File: src/rtl/data_mem_arbiter.sv
// Two-port arbiter for the single-port data memory: round-robin on contention,
// bounded ownership lock for atomic read-modify-write, registered read return.
module data_mem_arbiter #(
  parameter int DATA_WIDTH = 32,
  parameter int MAX_LOCK   = 4
) (
  input  logic                  clk,
  input  logic                  rst_n,
  input  logic                  p0_req,
  input  logic                  p0_wen,
  input  logic                  p0_lock,
  input  logic [DATA_WIDTH-1:0] p0_addr,
  input  logic [DATA_WIDTH-1:0] p0_wdata,
  output logic                  p0_gnt,
  output logic                  p0_rvalid,
  output logic [DATA_WIDTH-1:0] p0_rdata,
  input  logic                  p1_req,
  input  logic                  p1_wen,
  input  logic                  p1_lock,
  input  logic [DATA_WIDTH-1:0] p1_addr,
  input  logic [DATA_WIDTH-1:0] p1_wdata,
  output logic                  p1_gnt,
  output logic                  p1_rvalid,
  output logic [DATA_WIDTH-1:0] p1_rdata,
  output logic [DATA_WIDTH-1:0] mem_addr,
  output logic                  mem_wen,
  output logic [DATA_WIDTH-1:0] mem_wdata,
  input  logic [DATA_WIDTH-1:0] mem_rdata
);

  typedef enum logic [1:0] {IDLE, LOCK0, LOCK1} state_t;

  localparam int CW = (MAX_LOCK > 1) ? $clog2(MAX_LOCK) : 1;
  localparam logic [CW-1:0] LOCK_LAST = CW'(MAX_LOCK - 1);

  state_t          state, state_nxt;
  logic            last;
  logic [CW-1:0]   lock_cnt, lock_cnt_nxt;
  logic            gnt0, gnt1;
  logic            any_gnt, win_lock;

  // last holds the previous winner, so a tie goes to the other port; reset forces grants off
  always_comb begin
    gnt0 = 1'b0;
    gnt1 = 1'b0;
    if (rst_n) begin
      case (state)
        IDLE: begin
          if (p0_req && p1_req) begin
            gnt0 = last;
            gnt1 = !last;
          end else begin
            gnt0 = p0_req;
            gnt1 = p1_req;
          end
        end
        LOCK0:   gnt0 = p0_req;
        LOCK1:   gnt1 = p1_req;
        default: ;
      endcase
    end
  end

  assign p0_gnt   = gnt0;
  assign p1_gnt   = gnt1;
  assign any_gnt  = gnt0 | gnt1;
  assign win_lock = gnt0 ? p0_lock : p1_lock;

  assign mem_addr  = gnt0 ? p0_addr  : (gnt1 ? p1_addr  : '0);
  assign mem_wdata = gnt0 ? p0_wdata : (gnt1 ? p1_wdata : '0);
  assign mem_wen   = (gnt0 & p0_wen) | (gnt1 & p1_wen);

  // In a lock state the only grant possible is to the owner, so no grant means it dropped req
  always_comb begin
    state_nxt    = state;
    lock_cnt_nxt = lock_cnt;
    case (state)
      IDLE: begin
        if (any_gnt && win_lock && (MAX_LOCK > 1)) begin
          state_nxt    = gnt0 ? LOCK0 : LOCK1;
          lock_cnt_nxt = CW'(1);
        end
      end
      LOCK0, LOCK1: begin
        if (!any_gnt || !win_lock || (lock_cnt == LOCK_LAST)) begin
          state_nxt    = IDLE;
          lock_cnt_nxt = '0;
        end else begin
          lock_cnt_nxt = lock_cnt + CW'(1);
        end
      end
      default: begin
        state_nxt    = IDLE;
        lock_cnt_nxt = '0;
      end
    endcase
  end

  always_ff @(posedge clk or negedge rst_n) begin
    if (!rst_n) begin
      state    <= IDLE;
      last     <= 1'b1;
      lock_cnt <= '0;
    end else begin
      state    <= state_nxt;
      lock_cnt <= lock_cnt_nxt;
      if (gnt0)      last <= 1'b0;
      else if (gnt1) last <= 1'b1;
    end
  end

  // rdata is held between reads; rvalid pulses only in the cycle after a granted read
  always_ff @(posedge clk or negedge rst_n) begin
    if (!rst_n) begin
      p0_rvalid <= 1'b0;
      p1_rvalid <= 1'b0;
      p0_rdata  <= '0;
      p1_rdata  <= '0;
    end else begin
      p0_rvalid <= gnt0 & !p0_wen;
      p1_rvalid <= gnt1 & !p1_wen;
      if (gnt0 && !p0_wen) p0_rdata <= mem_rdata;
      if (gnt1 && !p1_wen) p1_rdata <= mem_rdata;
    end
  end

endmodule
File: config.mk
export PLATFORM = ihp-sg13g2
export DESIGN_NAME = data_mem_arbiter
export DESIGN_NICKNAME = d
export VERILOG_FILES = /design/src/rtl/data_mem_arbiter.sv
export SDC_FILE = /design/constraint.sdc
export NUM_CORES = 1
export LEC_CHECK = 0
export BUFFER_PORTS_ARGS = -buffer_cell sg13g2_buf_2
export CAP_MARGIN = 20
export CORE_MARGIN = 20
export CORE_UTILIZATION = 38
export CTS_BUF_LIST = sg13g2_buf_16
export DETAILED_ROUTE_END_ITERATION = 10
export PLACE_DENSITY = 0.77
export SLEW_MARGIN = 20
export SYNTH_ARGS = -nofsm -noshare
export SYNTH_HDL_FRONTEND = slang
export SYNTH_SLANG_ARGS = --single-unit
File: constraint.sdc
create_clock -name clk -period 1.05 [get_ports clk]
set_input_delay 0.0525 -clock clk [delete_from_list [all_inputs] [get_ports clk]]
set_output_delay 0.0525 -clock clk [all_outputs]
set_load 0.1 [all_outputs]
# [After elaboration in Yosys (flattened, before gate mapping)]
# Index checks and enable logic that the tools add are counted.
[word_totals] regBits=71 inputBits=168 output_inout_bits=133 wordCells=54
[classes] n_addsub=1 n_eq_ne=5 muxes=20 bitwise=6 reduce_logical=15
[op_table] cell="2-to-1 mux 32 bit" n=4
[op_table] cell="2-to-1 mux 2 bit" n=5
[op_table] cell="one-hot mux 2 bit (2 select lines)" n=2
[op_table] cell="2-to-1 mux 1 bit" n=7
[op_table] cell="logical NOT 1 bit" n=5
[op_table] cell="AND 1 bit" n=4
[op_table] cell="equality test 2 bit, second input constant" n=2
[op_table] cell="logical AND 1 bit" n=4
[op_table] cell="!= test 2 bit, second input constant" n=2
[op_table] cell="one-hot mux 1 bit (2 select lines)" n=2
[op_table] cell="adder 2 x 1 -> 2 bit, second input constant" n=1
[op_table] cell="equality test 2 x 1 -> 1 bit, second input constant" n=1
[op_table] cell="logical NOT 2 bit" n=1
[op_table] cell="logical OR 1 bit" n=2
[op_table] cell="OR 1 bit" n=2
[op_table] cell="AND reduction 2 bit" n=1
[op_table] cell="nonzero test 2 bit" n=1
[op_table] cell="OR reduction 2 bit" n=1

# [Longest topological paths before layout]
[logic_depth] depth_word=10 depth_mapped=7 mapped_depth_nobuf=4

# [Worst setup path after synthesis]
# Ideal clock, no wire load.
[synth_timing] path_type="register -> output" start="reg state[1]" end="out mem_wdata[24]" arrival_ns=1.446 path_slack_ns=-0.448 stages_incl_launch_ff=7 cell_sequence="dfrbpq_1 nand3b_1 a21oi_1 buf_2 buf_1 a22oi_1 inv_1"
[synth_between] word_cells_on_any_way=9 classes_between="eq/ne: 2; mux: 6; reduce/logical: 1"
[synth_rtl] item="from (decl)" line="36" rtl="state_t state, state_nxt;"
[synth_rtl] item="from (signal assigned)" line="105" rtl="state <= state_nxt;"
[synth_rtl] item="equality test 2 x 1 -> 1 bit or logical NOT 2 bit (tied branches)" line="47" rtl="case (state)"
[synth_rtl] item="one-hot mux 1 bit (2 select lines) (*)" line="47"
[synth_rtl] item="2-to-1 mux 1 bit (*)" line="46" rtl="if (rst_n) begin"
[synth_rtl] item="via p0_gnt" line="14" rtl="output logic p0_gnt,"
[synth_rtl] item="2-to-1 mux 32 bit (*)" line="70" rtl="assign mem_wdata = gnt0 ? p0_wdata : (gnt1 ? p1_wdata : '0);"
[synth_rtl] item="to (decl)" line="27" rtl="output logic [DATA_WIDTH-1:0] mem_wdata,"
# The timed path passes the listed nets; every way through them passes the cells marked *.

# [Worst setup path in the final report]
[layout_timing] start="reg state[1]" end="out mem_wdata[23]"
[layout_between] elab_chain_len=5 word_cells_on_any_way=9 classes_between="eq/ne: 2; mux: 6; reduce/logical: 1"
[layout_lines] item="equality test 2 bit or logical NOT 2 bit (tied branches)" line="47"
[layout_lines] item="one-hot mux 1 bit (2 select lines)" line="47"
[layout_lines] item="2-to-1 mux 1 bit" line="46"
[layout_lines] item="2-to-1 mux 32 bit" line="70"
[layout_lines] item="2-to-1 mux 32 bit (*)" line="70"
# Every way passes the cells marked *; elsewhere a longest branch is shown, timed or not.

==> results.cfg <==
[run_status]
status = finished with violations
violations = fanout limit, setup timing

[place]
finalWeightedCongestion = 0.746
io_buffers = 300
dp_cells = 656
hpwl_um = 23300

[final_layout]
final_layout_size_suffix_gt1_share_pct = 61.5
final_cell_count_no_fill = 717
nFillCells = 376
num_antenna_cells = 0
regArea_sq_um = 3480
multi_input_area_sq_um = 2170
areaGrowthSynthToFinish_pct = 124
finish.net_count = 873
postLayoutCoreUtil_pct = 88.0

[sta]
worst_pin_slew_ns = 0.245
drv_fanout = 1
setup_viol = 136
hold_viol_final = 0
period_share_pct = 132
setup_ws_ns = -0.333
finalCriticalPeriod_ns = 1.38
fmax_ghz = 0.723
drv_slew = 0
clock_skew_ns = 0.00757
grt_setup_unrepaired = true
slew_headroom_pct = 90.2

[worst_setup_path]
r2r_slack_ns = -0.31
cpPeakStageDelay_ns = 0.18
r2r_end = last
crit_chain = buf_2, nor2b_2, a21oi_2, buf_2, buf_8, buf_16, buf_16, a22oi_1, inv_4, buf_16
crit_required_ns = 1.00
worstRegToRegCells = 13
cp-start-kind = flip-flop
r2r-start = state[1]
cp_common_cell = buf_16
slowest_stage = dfrbpq_2
cp.arrival_ns = 1.33
crit_type = flip-flop to output pin
cp_max_fo = 6
worstSetupEndpointType = output pin

[synthesis]
synth_comb_area_leader = multiplexers
syn_nets = 485
yosys.area_share.simple_pct = 2.46
synthXorXnorAreaFrac_pct = 0.231
ys_ff_latch = 71
synth-seq-area-share_pct = 55.4
syn_area_per_cell_sq_um = 19.8
synth.cell_area_sq_um = 6280
synth_compound_area_share_pct = 12.6
yosysWarnings = 1
muxShareOfSynthArea_pct = 18.8
synthCells = 317
synth.distinct_cells = 22

[route]
vias_per_cell = 6.11
dr.pass1.iters = 4
drt-metal2-wl_um = 14600
wl_per_cell_um = 44.7
drc = 0
drt_iter0_markers = 383
wl_metal3_um = 15000
metal4_wirelength_um = 2490
routed.top_layer = Metal5
ant_nets = 0
routed_wl_um = 32000
vias = 4384

[clock_tree]
clkLatencyLatePin_ns = 0.21
cts_root_buffer = buf_16
clk_path_buf_depth = 2
numCtsBuffers = 17
clkTransAtPathRegs_ns = 0.02
cts_tree = done
cts_max_level = 4
cts.sinks = 71

[die]
core.rowCount = 33
nWellTaps = 0
die_h_um = 169
start_util_pct = 39.3
die_w_um = 169
boundaryPins = 301
dieArea_sq_um = 28400
core_sq_um = 16000

[global_route]
grt_pass1_wl_um = 41600
grt-ovfl-total = 0
grt_max_degree = 17
grt_use_total_pct = 14.1
antenna_found_initial = 0
first_global_vias = 4405

[hold_path]
whs_path_depth = 2
whs_endpoint = p0_rdata[21]
worstHoldStart = mem_rdata[21]
hold_path_class = primary input to flip-flop

[pwr]
p_leak_nw = 377
total_power_mw = 14.3
vdd.ir_drop.worst_mv = 8.81
power_per_cell_area_nw_per_um2 = 1010

[job]
drv_cap = 0
-- where the power goes --
group / internal [mW] / total (mW) / switching (mW)
registers: 4.57 / 4.86 / 0.291
logic: 2.02 / 6.07 / 4.06
clock network: 2.37 / 3.33 / 0.962
-- flip-flops by register name, summed over array words and instances (netlist names) --
name,cells
p1_rdata,32
p0_rvalid,1
last,1
state,2
lock_cnt,2
p1_rvalid,1
p0_rdata,32
-- worst max-delay path, delay by kind of cell (launching register included) --
kind,cells,cell delay (ns)
buf+inv,7,0.60
compound gates,2,0.27
flops,1,0.18
simple gates,1,0.07
-- timing repair --
item                                    CTS  global route
endpoints found under the setup margin  125           137
pin swaps                                41            22
endpoints found under the hold margin     1             0
setup buffers                            31             9
resized for setup                        47            29
hold buffers                              1             0
-- cell usage after synthesis, drive strengths merged --
master,number,area share (%)
a21o,1,0.20
a21oi,3,0.52
a22oi,67,12
and2,1,0.14
and3,1,0.20
buf,23,4.7
dfrbpq,71,55
inv,68,5.9
mux2,65,19
nand2,3,0.35
nand3b,2,0.40
nor2,1,0.12
nor2b,4,0.64
nor3,2,0.29
nor4,1,0.17
o21ai,2,0.29
or2,1,0.14
xnor2,1,0.23
-- how the worst max path moves through the flow --
stage	start	to	slack, ns	cells past startpoint
after floorplan	state[0]	mem_wdata[24]	-0.02	5
after global placement	state[1]	mem_addr[15]	-0.02	8
after detailed placement	state[1]	mem_addr[15]	-0.08	8
after CTS	state[1]	mem_wdata[18]	-0.22	7
after global routing	state[1]	last	-0.41	13
final	state[1]	mem_wdata[23]	-0.33	10
-- placed cells by master, fill, tap and decap left out --
master / count
inv_4: 42
nor4_2: 1
a21oi_1: 1
a21oi_2: 2
nand3b_1: 2
buf_1: 41
nor2b_2: 4
buf_4: 2
o21ai_1: 2
dlygate4sd3_1: 1
dfrbpq_2: 2
buf_16: 102
nor2_1: 1
nand2_1: 3
buf_2: 239
nor3_1: 2
mux2_1: 65
inv_2: 23
buf_8: 24
or2_1: 1
dfrbpq_1: 69
inv_1: 17
xnor2_1: 1
and2_1: 1
and3_1: 1
a22oi_1: 67
a21o_1: 1
-- kinds of logic (layout without fill, tap and decap cells) --
| group | Yosys count | in the layout |
|---|---|---|
| AOI/OAI and AO/OA | 73 | 73 |
| xor gates and xnor gates | 1 | 1 |
| buffers and inverters | 91 | 491 |
| DFF | 71 | 71 |
| muxes | 65 | 65 |
| and+or+nand+nor | 16 | 16 |
-- routing by layer --
layer,up-vias,track usage (%)
Metal1,1950,-
Metal2,2161,33.7
Metal3,267,23.0
Metal4,6,1.18
Metal5,-,0
-- through the flow --
stage / hold slack (ns) / cell area, sq um / setup WS (ns) / TNS (ns)
after global routing: 0.0139 / 14100 / -0.411 / -40.75
after detailed placement: 0.220 / 12200 / -0.0836 / -3.50
after CTS: 0.0188 / 13800 / -0.223 / -15.30
final: 0.0373 / 14100 / -0.333 / -32.26
after global placement: 0.215 / 12200 / -0.0163 / -0.212
after floorplan: 0.143 / 6650 / -0.0242 / -0.276
-- area by class of cell --
cell class,count,share of cell area (%)
repair buffers,392,49.3
flip-flops and latches,71,24.7
multi-input cells,155,15.4
clock buffers,17,5.48
inverters,68,4.55
clock inverters,14,0.542
Power figures use the tool's default switching activity.
